$ cat config.mk
export PLATFORM = asap7
export DESIGN_NAME = axis_adc_decimator
export DESIGN_NICKNAME = d
export VERILOG_FILES = /design/src/rtl/axis_adc_decimator.sv
export SDC_FILE = /design/constraint.sdc
export NUM_CORES = 1
export LEC_CHECK = 0
export BUFFER_PORTS_ARGS = -buffer_cell BUFx2_ASAP7_75t_R
export CAP_MARGIN = 30
export CORE_MARGIN = 2
export CORE_UTILIZATION = 55
export CORNER = WC
export DETAILED_ROUTE_END_ITERATION = 8
export PLACE_DENSITY_LB_ADDON = 0.3
export SETUP_SLACK_MARGIN = 20.0
export SLEW_MARGIN = 20
export SYNTH_ARGS = -nofsm -noshare
export SYNTH_HDL_FRONTEND = slang
export SYNTH_SLANG_ARGS = --single-unit
export TNS_END_PERCENT = 20
$ cat constraint.sdc
# times in ps, capacitances in fF
create_clock -name aclk -period 750 [get_ports aclk]
set_input_delay 150 -clock aclk [delete_from_list [all_inputs] [get_ports aclk]]
set_output_delay 150 -clock aclk [all_outputs]
set_load 2 [all_outputs]
$ cat src/rtl/axis_adc_decimator.sv
// Block-averaging decimator: sums 2^L ADC samples and emits one average per block on an AXI-Stream master.
// Optional build macro DECIM_ROUND_EN selects round-half-up with 16-bit saturation instead of truncation.
module axis_adc_decimator #(
  parameter int LOG2_MAX  = 10,
  parameter int CNT_WIDTH = 16
) (
  input  logic                 aclk,
  input  logic                 aresetn,
  input  logic                 cfg_en,
  input  logic [3:0]           cfg_log2,
  input  logic                 s_axis_tvalid,
  input  logic [31:0]          s_axis_tdata,
  output logic                 s_axis_tready,
  output logic                 m_axis_tvalid,
  input  logic                 m_axis_tready,
  output logic [31:0]          m_axis_tdata,
  output logic                 sts_overrun,
  output logic [CNT_WIDTH-1:0] sts_overrun_cnt
);

  // state   | meaning
  // IDLE    | disabled; accumulator and counter held at zero
  // LOAD    | one cycle; latch clamped exponent for the first block
  // ACCUM   | accept samples; re-latch exponent at each block boundary

  localparam int AW = 16 + LOG2_MAX;
  localparam int CW = LOG2_MAX + 1;
  localparam logic [3:0] LMAX = 4'(LOG2_MAX);

  localparam logic [1:0] S_IDLE  = 2'd0;
  localparam logic [1:0] S_LOAD  = 2'd1;
  localparam logic [1:0] S_ACCUM = 2'd2;

  logic [1:0]           state;
  logic [3:0]           lr;
  logic [3:0]           lr_cfg;
  logic signed [AW-1:0] acc;
  logic signed [AW-1:0] sample_ext;
  logic signed [AW-1:0] sum;
  logic [CW-1:0]        cnt;
  logic [CW-1:0]        blk_last;
  logic                 accept;
  logic                 done;
  logic [15:0]          avg;
  logic [15:0]          avg_q;

  assign s_axis_tready = 1'b1;

  always_comb begin
    lr_cfg     = (cfg_log2 > LMAX) ? LMAX : cfg_log2;
    sample_ext = {{LOG2_MAX{s_axis_tdata[15]}}, s_axis_tdata[15:0]};
    sum        = acc + sample_ext;
    blk_last   = (CW'(1) << lr) - CW'(1);
    accept     = (state == S_ACCUM) && cfg_en && s_axis_tvalid;
    done       = accept && (cnt == blk_last);
  end

`ifdef DECIM_ROUND_EN
  localparam logic signed [AW:0] SAT_HI = (AW+1)'(32767);
  localparam logic signed [AW:0] SAT_LO = (AW+1)'(-32768);

  logic signed [AW:0] sum_w;
  logic signed [AW:0] rnd;
  logic signed [AW:0] shifted;
  logic               unused_bits;

  always_comb begin
    sum_w   = {sum[AW-1], sum};
    rnd     = (lr == 4'd0) ? '0 : ((AW+1)'(1) << (lr - 4'd1));
    shifted = (sum_w + rnd) >>> lr;
    if (shifted > SAT_HI)
      avg = 16'h7fff;
    else if (shifted < SAT_LO)
      avg = 16'h8000;
    else
      avg = shifted[15:0];
  end

  assign unused_bits = ^s_axis_tdata[31:16];
`else
  logic signed [AW-1:0] shifted;
  logic                 unused_bits;

  always_comb begin
    shifted = sum >>> lr;
    avg     = shifted[15:0];
  end

  // The average of 16-bit samples always fits in 16 bits; upper bits are sign copies.
  assign unused_bits = ^{s_axis_tdata[31:16], shifted[AW-1:16]};
`endif

  always_ff @(posedge aclk or negedge aresetn) begin
    if (!aresetn) begin
      state <= S_IDLE;
      lr    <= 4'd0;
      acc   <= '0;
      cnt   <= '0;
    end else begin
      case (state)
        S_IDLE: begin
          acc <= '0;
          cnt <= '0;
          if (cfg_en)
            state <= S_LOAD;
        end
        S_LOAD: begin
          acc   <= '0;
          cnt   <= '0;
          lr    <= lr_cfg;
          state <= cfg_en ? S_ACCUM : S_IDLE;
        end
        S_ACCUM: begin
          if (!cfg_en) begin
            state <= S_IDLE;
            acc   <= '0;
            cnt   <= '0;
          end else if (s_axis_tvalid) begin
            if (done) begin
              // Next block starts on the very next accept with the new exponent.
              acc <= '0;
              cnt <= '0;
              lr  <= lr_cfg;
            end else begin
              acc <= sum;
              cnt <= cnt + CW'(1);
            end
          end
        end
        default: begin
          state <= S_IDLE;
          acc   <= '0;
          cnt   <= '0;
        end
      endcase
    end
  end

  always_ff @(posedge aclk or negedge aresetn) begin
    if (!aresetn) begin
      m_axis_tvalid   <= 1'b0;
      avg_q           <= 16'h0000;
      sts_overrun     <= 1'b0;
      sts_overrun_cnt <= '0;
    end else begin
      if (done) begin
        if (!m_axis_tvalid || m_axis_tready) begin
          m_axis_tvalid <= 1'b1;
          avg_q         <= avg;
        end else begin
          sts_overrun <= 1'b1;
          if (sts_overrun_cnt != {CNT_WIDTH{1'b1}})
            sts_overrun_cnt <= sts_overrun_cnt + CNT_WIDTH'(1);
        end
      end else if (m_axis_tvalid && m_axis_tready) begin
        m_axis_tvalid <= 1'b0;
      end
    end
  end

  assign m_axis_tdata = {avg_q, avg_q};

endmodule

==> results of run 1 <==
-- through the flow --
stage               hold WS [ps]  instances  cell area [µm²]  utilization, %
global placement           83.80       1134            124.9           60.31
finish                     57.29       1152            127.4           61.52
detailed placement         84.81       1134            124.9           60.31
global route               54.91       1152            127.4           61.52
floorplan                  79.58        991            120.1               -
CTS                        57.65       1150            127.3           61.45
-- power by group through the flow --
stage	clock network (mW)	registers [mW]	logic (mW)
after floorplan	0	0.0734	0.218
after global placement	0	0.0763	0.237
after detailed placement	0	0.0763	0.238
after CTS	0.0659	0.0742	0.239
after global routing	0.0695	0.0746	0.251
final	0.0657	0.0742	0.242
-- how the worst max path moves through the flow --
stage,startpoint,end,slack (ps),cells past startpoint
5_1_grt,lr[0]$_DFFE_PN0P_,sts_overrun_cnt[11]$_DFFE_PN0P_,18,10
3_5_place_dp,s_axis_tdata[0],avg_q[11]$_DFFE_PN0P_,-12,14
6_report,acc[0]$_DFFE_PN0P_,avg_q[11]$_DFFE_PN0P_,36,14
3_3_place_gp,s_axis_tdata[0],avg_q[5]$_DFFE_PN0P_,-7,14
2_1_floorplan,s_axis_tdata[0],avg_q[5]$_DFFE_PN0P_,8,14
4_1_cts,lr[0]$_DFFE_PN0P_,sts_overrun_cnt[11]$_DFFE_PN0P_,37,10
-- cell type report --
| type | count | area (µm²) | share of cell area [%] |
|---|---|---|---|
| clock buffer | 9 | 0.9185 | 0.7210 |
| tie | 78 | 3.412 | 2.678 |
| timing repair buffer | 123 | 9.215 | 7.233 |
| tap | 106 | 3.091 | 2.426 |
| inverter | 92 | 4.053 | 3.182 |
| sequential | 77 | 29.19 | 22.91 |
| clock inverter | 7 | 1.414 | 1.110 |
| multi-input combinational | 660 | 76.11 | 59.74 |
-- metal layers --
| layer | GRT usage (%) | wire (µm) |
|---|---|---|
| M6 | 0 | 2 |
| M2 | 21.85 | 990 |
| M4 | 2.250 | 309 |
| M7 | 0 | 0 |
| M5 | 1.977 | 66 |
| M3 | 17.30 | 1227 |
-- flip-flops by register name, summed over array words and instances, names as in the netlist --
name and flops:
lr 4, acc 26, cnt 11, sts_overrun 1, avg_q 16, m_axis_tvalid 1, sts_overrun_cnt 16, state 2
-- layout by cell type, fill, tap and decap left out, types with 4 or more instances in the layout --
cell type and n:
MAJx2 4, AND4x1 9, XNOR2x2 42, DFFASRHQNx1 77, BUFx2 114, OR3x1 49
NOR3x1 9, NOR2x1 36, OAI22x1 10, AO221x1 10, OR5x1 4, OR4x1 12
TIEHIx1 78, OA21x2 29, OAI21x1 19, AND5x1 5, NAND2x1 47, AO22x1 13
NAND3x1 7, AO21x1 48, AND2x2 62, BUFx4 9, XOR2x2 16, XNOR2x1 8
AO211x2 10, INVx1 90, OA222x2 6, AO32x1 29, OR2x2 30, AND3x1 47
AO31x2 5, NAND2x2 4, AOI211x1 12, AOI21x1 10, OA211x2 34, AND2x4 5
OA22x2 9, BUFx3 6
-- kinds of logic (layout without fill, tap and decap cells) --
family | after synthesis | after routing | synth area share [%]
buffers and inverters | 176 | 231 | 9.750
adder cells (fa/ha/maj) | 5 | 5 | 0.6250
AND/OR/NAND/NOR | 330 | 330 | 27.01
XOR/XNOR | 66 | 66 | 9.175
other | 1 | 78 | 0.03750
AO/OA/AOI/OAI | 259 | 259 | 28.38
flip-flops | 77 | 77 | 25.03
-- repair_timing --
item                                   in CTS  in global routing
setup endpoints to repair                   6                  6
hold buffers                                0                  0
resized for setup                           1                  0
setup buffers                               0                  2
endpoints found under the hold margin       0                  0
==> summary.md, run 1 <==
| Metric | Value |
|---|---|
| Avg Vias per Cell | 7.867 |
| Synth top area cells | DFFASRHQNx1, XNOR2x2, AND2x2 |
| Standard cell with the maximum stage delay on the critical path | DFFASRHQNx1 |
| CP Class | reg -> reg |
| Worst flop-to-flop path endpoint | avg_q[11]$_DFFE_PN0P_ |
| Overall global routing resource usage | 8.914% |
| Most frequently used flop master after synthesis | DFFASRHQNx1 |
| Proportion of power drawn by the clock network | 17.2% |
| FP Rows | 53 |
| Fmax | 1401 MHz |
| Die Footprint | 344.5 µm² |
| Net switching power | 178.9 µW |
| Most repeated cell in the gate-level netlist after synthesis | INVx1 |
| H-tree Lvls | 3 |
| Die span in x | 18.56 µm |
| Yosys top cell area share | 25.03% |
| Filler cells | 1,131 |
| Source of the worst register-to-register timing path | acc[0]$_DFFE_PN0P_ |
| Drc violations | 0 |
| Floorplan core area | 207.1 µm² |
| Gate count after technology mapping | 914 |
| Power per Cell Area | 2999 mW/mm² |
| Via count of the first global-routing pass | 8,040 |
| Clock sink count | 77 |
| Data required time of the critical path | 824 ps |
| Tightest Hold Check Type | in -> async |
| Synth Area per Inst | 0.1276 µm² |
| Relative slew slack | 45.82% |
| Largest net degree at the start of global routing | 49 |
| Cell-internal power | 201.8 µW |
| CTS Buf Count | 9 |
| Cell family with the largest share of critical-path delay | compound AO/OA/AOI/OAI gates |
| Die height | 18.56 µm |
| Wire length per cell | 2.253 µm |
| Biggest area consumer among synthesized cells | DFFASRHQNx1 |
| Initial Utilization | 56.32% |
| Worst-path fanout max | 6 |
| CTS Root Cell | BUFx4 |
| Insertion delay to the later sink of the worst-skew pair | 100 ps |
| Maximum ir drop on the vdd rail | 1.128 mV |
| Switching Share | 46.82% |
| Gp weighted congestion | 0.5941 |
| Cells traversed along the worst timing path | INVx1, AND2x4, FAx1, INVx1, MAJx2, AO211x2, AND3x2, OA21x2, OR5x1, BUFx3, NOR2x1, AOI211x1, OA222x2, OA21x2 |
| Number of cell instances on the worst register-to-register path | 14 |
| Finish-stage setup viols | 0 |
| Sequential share of power | 19.4% |
| Startpoint class of the critical path | flip-flop |
| Setup repair after global routing missed its margin | true |
| Wire length of the first global-routing pass | 4.073 mm |
| Fraction of the cycle the final worst path needs | 95.14% |
| FF+latch count, synth | 77 |
| Worst-case setup margin in the final layout | 36.41 ps |
| Final critical-path required period | 713.6 ps |
| Antenna Nets Post-Route | 0 |
| Proportion of layout cells with a drive suffix above 1 | 39.39% |
| Half-perimeter wire length after placement | 2.055 mm |
| Port buffer count | 74 |
| Part of the Yosys area used for sequential elements | 25.03% |
| Place WS | -12.14 ps |
| Number of hold violations in the final report | 0 |
| Synth async-reset ratio | 100.0% |
| Result of the run | finished, final reports clean |
| TNS Setup | 0 ps |
| Static Leakage | 1397 nW |
| Via count of the routed design | 9,063 |
| 1st-iter DRT viols | 242 |
| Routed WL | 2.596 mm |
| Post-layout total power | 382.1 µW |
| Number of different library cells in the post-synthesis netlist | 50 |
| Number of optimization iterations in the first detailed-route pass | 6 |
| Count of nets after finishing | 1,083 |
| Number of top-level pins | 92 |
| Arrival time of data at the critical path endpoint | 787 ps |
| Growth of design area from synthesis to finish | 9.225% |
| Worst reg-to-reg setup slack | 36 ps |
| Max cap viols | 0 |
| Total of warnings raised by yosys | 1 |
| Worst clock skew | 9.602 ps |
| Worst-path clk slew | 46 ps |
| TritonCTS clock tree | done |
| Diodes inserted | 0 |
| Overall overflow remaining after global route | 0 |
| CP max stage delay | 108 ps |
| Mapped cell area | 116.6 µm² |
| Maximum clock insertion buffer count | 2 |
| Final count of pins violating max slew | 0 |
| Tightest Pin Transition | 173.4 ps |
| Top cell types by occurrence after synthesis | INVx1, DFFASRHQNx1, BUFx2, AND2x2, OR3x1 |
| WP buf/inv | 3 |
| Part of the total power dissipated in combinational logic | 63.4% |
| Critical Path Sink Type | flip-flop |
No activity file was read; power rests on OpenSTA's default activity.
==> run 2: changes to the inputs <==
- CORE_ASPECT_RATIO: default -> 1.5
==> run 2 against run 1 <==
  * Largest power group unchanged
  * Cell count rose by 3.0%
  * Largest cell class unchanged
  * Sequential power rose by 0.5%
  * Wire length up 2.5%
  * Design area increased by 1.2%
==> summary.md, run 2 (synthesis results as in run 1) <==
| Metric | Value |
|---|---|
| Floorplan core area | 207.5 µm² (+0.22%) |
| Final critical-path required period | 704.6 ps (-8.987 ps) |
| CTS Root Cell | BUFx4 |
| Finish-stage setup viols | 0 (unchanged) |
| Gp weighted congestion | 0.5851 (-1.5%) |
| Data required time of the critical path | 842 ps (+18 ps) |
| Proportion of layout cells with a drive suffix above 1 | 40.06% (+0.67 points) |
| Maximum ir drop on the vdd rail | 1.173 mV (+4.0%) |
| Worst-path clk slew | 38 ps (-8 ps) |
| Standard cell with the maximum stage delay on the critical path | DFFASRHQNx1 |
| Antenna Nets Post-Route | 0 (unchanged) |
| Multi-input gate area in the final layout | 76.11 µm² (unchanged) |
| FP Rows | 65 (+23%) |
| Most frequent standard cell in the layout excluding fill and tap cells | BUFx2 |
| Flip-flop count of the largest register after layout | 26 (unchanged) |
| CTS Buf Count | 9 (unchanged) |
| Arrival time of data at the critical path endpoint | 797 ps (+9 ps) |
| Static Leakage | 1430 nW (+2.3%) |
| Post-layout total power | 384.9 µW (+0.73%) |
| Fraction of the cycle the final worst path needs | 93.95% (-1.2 points) |
| Result of the run | finished, final reports clean |
| Filler cells | 1,178 (+4.2%) |
| Routed WL | 2.660 mm (+2.5%) |
| Wire length per cell | 2.243 µm (-0.47%) |
| Highest-count cells in the layout ignoring fill and taps | BUFx2, INVx1, TIEHIx1 |
| Registers with the most flip-flops | acc: 26 flops, avg_q: 16 flops, sts_overrun_cnt: 16 flops |
| Number of hold violations in the final report | 0 (unchanged) |
| Final design utilization | 62.09% (+0.58 points) |
| Max cap viols | 0 (unchanged) |
| Cell repeated most along the worst path | OA21x2 |
| Diodes inserted | 0 (unchanged) |
| Number of top-level pins | 92 (unchanged) |
| Number of optimization iterations in the first detailed-route pass | 4 (-2) |
| Worst clock skew | 7.590 ps (-2.012 ps) |
| Largest net degree at the start of global routing | 49 (unchanged) |
| Tightest Hold Check Type | in -> async |
| Area of all placed cells without fillers | 128.9 µm² (+1.2%) |
| Maximum clock insertion buffer count | 2 (unchanged) |
| Register ranked first by flip-flop count | acc |
| Overall overflow remaining after global route | 0 (unchanged) |
| CP max stage delay | 103 ps (-6 ps) |
| TNS Setup | 0 ps (unchanged) |
| Half-perimeter wire length after placement | 2.151 mm (+4.7%) |
| Wire length of the first global-routing pass | 4.126 mm (+1.3%) |
| Die span in x | 15.89 µm (-14%) |
| Via count of the routed design | 8,831 (-2.6%) |
| Die Footprint | 347.0 µm² (+0.70%) |
| Avg Vias per Cell | 7.446 (-5.4%) |
| 1st-iter DRT viols | 218 (-9.9%) |
| Worst-path fanout max | 5 (-1) |
| Total of hold buffers inserted after clock tree synthesis | 0 (unchanged) |
| CP Class | reg -> reg |
| Drc violations | 0 (unchanged) |
| Initial Utilization | 56.20% (-0.12 points) |
| Power per Cell Area | 2986 mW/mm² (-0.42%) |
| Cells traversed along the worst timing path | INVx2, AND2x4, FAx1, INVx1, MAJx2, AO211x2, AND3x2, BUFx6f, OA21x2, OR5x1, BUFx2, NOR2x1, AOI211x1, OA222x2, OA21x2 |
| Critical Path Sink Type | flip-flop |
| Instance area after placement | 126.2 µm² (+1.0%) |
| Clock sink count | 77 (unchanged) |
| Via count of the first global-routing pass | 8,092 (+0.65%) |
| Insertion delay to the later sink of the worst-skew pair | 99 ps (about the same) |
| Tightest Pin Transition | 188.5 ps (+15.17 ps) |
| Die height | 21.84 µm (+18%) |
| Overall global routing resource usage | 9.199% (+0.29 points) |
| TritonCTS clock tree | done |
| H-tree Lvls | 3 (unchanged) |
| Growth of design area from synthesis to finish | 10.49% |
| Count of nets after finishing | 1,093 (+0.92%) |
| Port buffer count | 74 (unchanged) |
| Relative slew slack | 41.08% (-4.7 points) |
| Final count of pins violating max slew | 0 (unchanged) |
| Startpoint class of the critical path | flip-flop |
| Setup repair after global routing missed its margin | false |
| Area taken by flip-flops and latches | 29.19 µm² (unchanged) |
| Fmax | 1419 MHz (+1.3%) |
run 2: cell types whose count changed in the layout (fill, tap and decap cells not counted):
cell,before,now
BUFx2,114,123
BUFx10,0,1
INVx3,0,1
BUFx6f,1,5
BUFx5,2,0
INVx8,1,0
INVx2,2,3
INVx1,90,89
BUFx12f,0,2
BUFx8,0,2
CKINVDCx5p33,2,0
CKINVDCx6p67,1,0
BUFx3,6,3
run 2: routing by layer:
layer  vias up  global-route usage (%)  wire length [µm]  part of all wire (%)
M3         477                   21.24              1480                    56
M7           -                  0.2091                 8                  0.30
M2        4883                   18.55               871                    33
M6           4                       0                 0                     0
M1        3415                       -                 -                     -
M4          48                   1.655               236                   8.9
M5           4                   2.438                64                   2.4
run 2: worst max-delay path, delay by kind of cell, from the launching register on:
family | cells | cell delay, ps
adders and majority gates | 2 | 86
buffers and inverters | 4 | 122
AOI/OAI and AO/OA | 5 | 202
DFF | 1 | 103
and+or+nand+nor | 4 | 181
run 2: metrics by stage:
stage	cells	setup WS, ps	hold WS (ps)
2_1_floorplan	991	7.805	79.58
3_3_place_gp	1164	-2.315	83.12
3_5_place_dp	1164	-3.296	84.05
4_1_cts	1180	23.78	75.55
5_1_grt	1186	26.07	27.99
6_report	1186	45.40	36.46
run 2: worst paths after layout:
path | start | depth (start not counted) | slack, ps | end
max | acc[0]$_DFFE_PN0P_ | 15 | 45 | avg_q[11]$_DFFE_PN0P_
min | aresetn | 1 | 36 | sts_overrun_cnt[9]$_DFFE_PN0P_
max reg2reg | acc[0]$_DFFE_PN0P_ | 15 | 45 | avg_q[11]$_DFFE_PN0P_
min reg2reg | sts_overrun_cnt[15]$_DFFE_PN0P_ | 1 | 83 | sts_overrun_cnt[14]$_DFFE_PN0P_
max in group asynchronous | aresetn | 3 | 603 | acc[20]$_DFFE_PN0P_
min in group aclk | cfg_en | 2 | 79 | state[0]$_DFFE_PN0P_
run 2: power breakdown:
group | total (mW) | internal [mW] | switching (mW)
clock | 0.0656 | 0.0304 | 0.0352
sequential | 0.0746 | 0.0673 | 0.00710
combinational | 0.245 | 0.114 | 0.129
run 2: area by class of cell:
type	count	area share, %
tie cells	78	2.647
well taps	130	2.942
clock inverters	4	0.2715
inverters	92	3.156
repair buffers	133	8.134
flip-flops and latches	77	22.65
multi-input cells	660	59.06
clock buffers	12	1.143
run 2: repair_timing:
action                                  in CTS  in global routing
gates resized for setup                      0                  2
endpoints found under the setup margin       0                  9
setup buffers                                0                  4
==> run 3: changes to the inputs <==
- MAX_ROUTING_LAYER: default -> M5
==> run 3 against run 2 <==
  * Core utilization down 0.43 points
  * Largest cell class unchanged
  * Design area down 0.69%
  * Flip-flop and latch count unchanged
  * Combinational power about the same
==> summary.md, run 3 (synthesis results as in run 1) <==
| Metric | Value |
|---|---|
| Result of the run | finished, final reports clean |
| 1st-iter DRT viols | 251 (+15%) |
| Overall global routing resource usage | 11.99% (+2.8 points) |
| Maximum clock insertion buffer count | 2 (unchanged) |
| Length of routed M4 wiring | 224 µm (-5.1%) |
| Critical Path Sink Type | flip-flop |
| Cells traversed along the worst timing path | INVx2, AND2x4, FAx1, INVx1, MAJx2, AO211x2, AND3x2, BUFx6f, OA211x2, OA211x2, OA222x2, OA21x2, AO32x1, AO211x2 |
| Source of the worst register-to-register timing path | acc[0]$_DFFE_PN0P_ |
| Wire length of the first global-routing pass | 4.141 mm (+0.36%) |
| Max cap viols | 0 (unchanged) |
| Worst-path fanout max | 5 (unchanged) |
| WP buf/inv | 3 (-1) |
| Floorplan core area | 207.5 µm² (unchanged) |
| Post-layout total power | 382.7 µW (-0.56%) |
| Flip-flop count of the largest register after layout | 26 (unchanged) |
| Total of hold buffers inserted after clock tree synthesis | 0 (unchanged) |
| Via count of the first global-routing pass | 8,116 (+0.30%) |
| Number of optimization iterations in the first detailed-route pass | 4 (unchanged) |
| Static Leakage | 1411 nW (-1.3%) |
| Setup repair after global routing missed its margin | false |
| Data required time of the critical path | 821 ps (-22 ps) |
| Avg Vias per Cell | 7.555 (+1.5%) |
| Relative slew slack | 33.33% (-7.8 points) |
| Fraction of the cycle the final worst path needs | 94.15% (+0.21 points) |
| Filler cells | 1,194 (+1.4%) |
| Die Footprint | 347.0 µm² (unchanged) |
| Port buffer count | 74 (unchanged) |
| Gp weighted congestion | 0.6541 (+12%) |
| H-tree Lvls | 3 (unchanged) |
| Worst clock skew | 8.133 ps (+0.5430 ps) |
| Worst flop-to-flop path endpoint | avg_q[12]$_DFFE_PN0P_ |
| Via count of the routed design | 8,915 (+0.95%) |
| FP Rows | 65 (unchanged) |
| Maximum ir drop on the vdd rail | 1.514 mV (+29%) |
| Initial Utilization | 56.20% (unchanged) |
| Post-route M2 wirelength | 898 µm (+3.1%) |
| Clock sink count | 77 (unchanged) |
| Antenna Nets Post-Route | 0 (unchanged) |
| Largest net degree at the start of global routing | 45 (-8.2%) |
| TNS Setup | 0 ps (unchanged) |
| Overall overflow remaining after global route | 0 (unchanged) |
| Worst-path clk slew | 38 ps (about the same) |
| Number of hold violations in the final report | 0 (unchanged) |
| Number of top-level pins | 92 (unchanged) |
| CTS Buf Count | 9 (unchanged) |
| Cell Count, Final, Fillers Out | 1,180 (-0.51%) |
| Final design utilization | 61.66% (-0.43 points) |
| Registers with the most flip-flops | acc: 26 flops, avg_q: 16 flops, sts_overrun_cnt: 16 flops |
| CTS Root Cell | BUFx4 |
| Final critical-path required period | 706.2 ps (+1.556 ps) |
| Highest-count cells in the layout ignoring fill and taps | BUFx2, INVx1, TIEHIx1 |
| Growth of design area from synthesis to finish | 9.725% |
| Worst reg-to-reg setup slack | 44 ps (-2 ps) |
| Arrival time of data at the critical path endpoint | 777 ps (-20 ps) |
| Diodes inserted | 0 (unchanged) |
| Half-perimeter wire length after placement | 2.154 mm (+0.11%) |
| Tightest Pin Transition | 213.4 ps (+24.82 ps) |
| CP max stage delay | 106 ps (+4 ps) |
| Count of nets after finishing | 1,087 (-0.55%) |
| TritonCTS clock tree | done |
| Most frequent standard cell in the layout excluding fill and tap cells | BUFx2 |
| Wire length per cell | 2.259 µm (+0.74%) |
| Register ranked first by flip-flop count | acc |
| Final count of pins violating max slew | 0 (unchanged) |
| Drc violations | 0 (unchanged) |
| Startpoint class of the critical path | flip-flop |
| Die height | 21.84 µm (unchanged) |
| Number of cell instances on the worst register-to-register path | 14 (-1) |
| Finish-stage setup viols | 0 (unchanged) |
| Worst path depth | 14 (-1) |
| Crit. Startpoint | acc[0]$_DFFE_PN0P_ |
| Power per Cell Area | 2990 mW/mm² (+0.14%) |
| Count of placed standard cells including taps | 1,163 (-0.086%) |
| Routed WL | 2.666 mm (+0.23%) |
| Proportion of layout cells with a drive suffix above 1 | 39.71% (-0.34 points) |
| Worst hold slack | 76.68 ps (+40.22 ps) |
| Instance area after placement | 126.1 µm² (about the same) |
| Worst setup path end | avg_q[12]$_DFFE_PN0P_ |
| Tightest Hold Check Type | in -> reg |
| Fmax | 1416 MHz (-0.22%) |
| Cell family with the largest share of critical-path delay | compound AO/OA/AOI/OAI gates |
| Standard cell with the maximum stage delay on the critical path | DFFASRHQNx1 |
| CP Class | reg -> reg |
| Place WS | -6.720 ps (-3.424 ps) |
| Worst-case setup margin in the final layout | 43.84 ps (-1.556 ps) |
| Area of all placed cells without fillers | 128.0 µm² (-0.69%) |
| Insertion delay to the later sink of the worst-skew pair | 100 ps (about the same) |
| Routed length on M3 | 1.474 mm (-0.41%) |
| Die span in x | 15.89 µm (unchanged) |
run 3: area by class of cell:
class	count	area (µm²)	area share, %
well taps	130	3.791	2.962
flip-flops and latches	77	29.19	22.81
tie cells	78	3.412	2.666
repair buffers	127	9.667	7.553
clock inverters	4	0.3499	0.2734
clock buffers	12	1.400	1.094
multi-input cells	660	76.11	59.47
inverters	92	4.068	3.178
run 3: worst register-to-register path: stages (launching register included):
cell	delay, ps
DFFASRHQNx1	106
INVx2	27
AND2x4	32
FAx1	29
INVx1	24
MAJx2	42
AO211x2	48
AND3x2	54
BUFx6f	34
OA211x2	39
OA211x2	53
OA222x2	56
OA21x2	40
AO32x1	51
AO211x2	44
run 3: how the worst min path moves through the flow:
stage	startpoint	to	depth (start not counted)
after global placement	sts_overrun_cnt[15]$_DFFE_PN0P_	sts_overrun_cnt[14]$_DFFE_PN0P_	1
after global routing	cfg_en	state[0]$_DFFE_PN0P_	2
final	cfg_en	state[0]$_DFFE_PN0P_	2
after detailed placement	sts_overrun_cnt[15]$_DFFE_PN0P_	sts_overrun_cnt[14]$_DFFE_PN0P_	1
after CTS	cfg_en	state[0]$_DFFE_PN0P_	2
after floorplan	avg_q[6]$_DFFE_PN0P_	avg_q[6]$_DFFE_PN0P_	1
run 3: power breakdown:
part | switching (mW) | total (mW) | internal [mW]
clock network | 0.0357 | 0.0644 | 0.0287
registers | 0.00732 | 0.0748 | 0.0673
logic | 0.129 | 0.244 | 0.113
run 3: timing repair:
item | 4_1_cts | 5_1_grt
resized for setup | 0 | 2
hold endpoints to repair | 0 | 0
pin swaps | 0 | 2
endpoints found under the setup margin | 2 | 3
setup buffers | 1 | 0
run 3: per-layer routing:
| metal | track usage (%) | up-vias | part of all wire (%) |
|---|---|---|---|
| M5 | 2.380 | 0 | 2.6 |
| M1 | - | 3402 | - |
| M2 | 18.63 | 4991 | 34 |
| M6 | - | 0 | 0 |
| M3 | 21.26 | 479 | 55 |
| M4 | 1.804 | 43 | 8.4 |
| M7 | - | - | 0 |
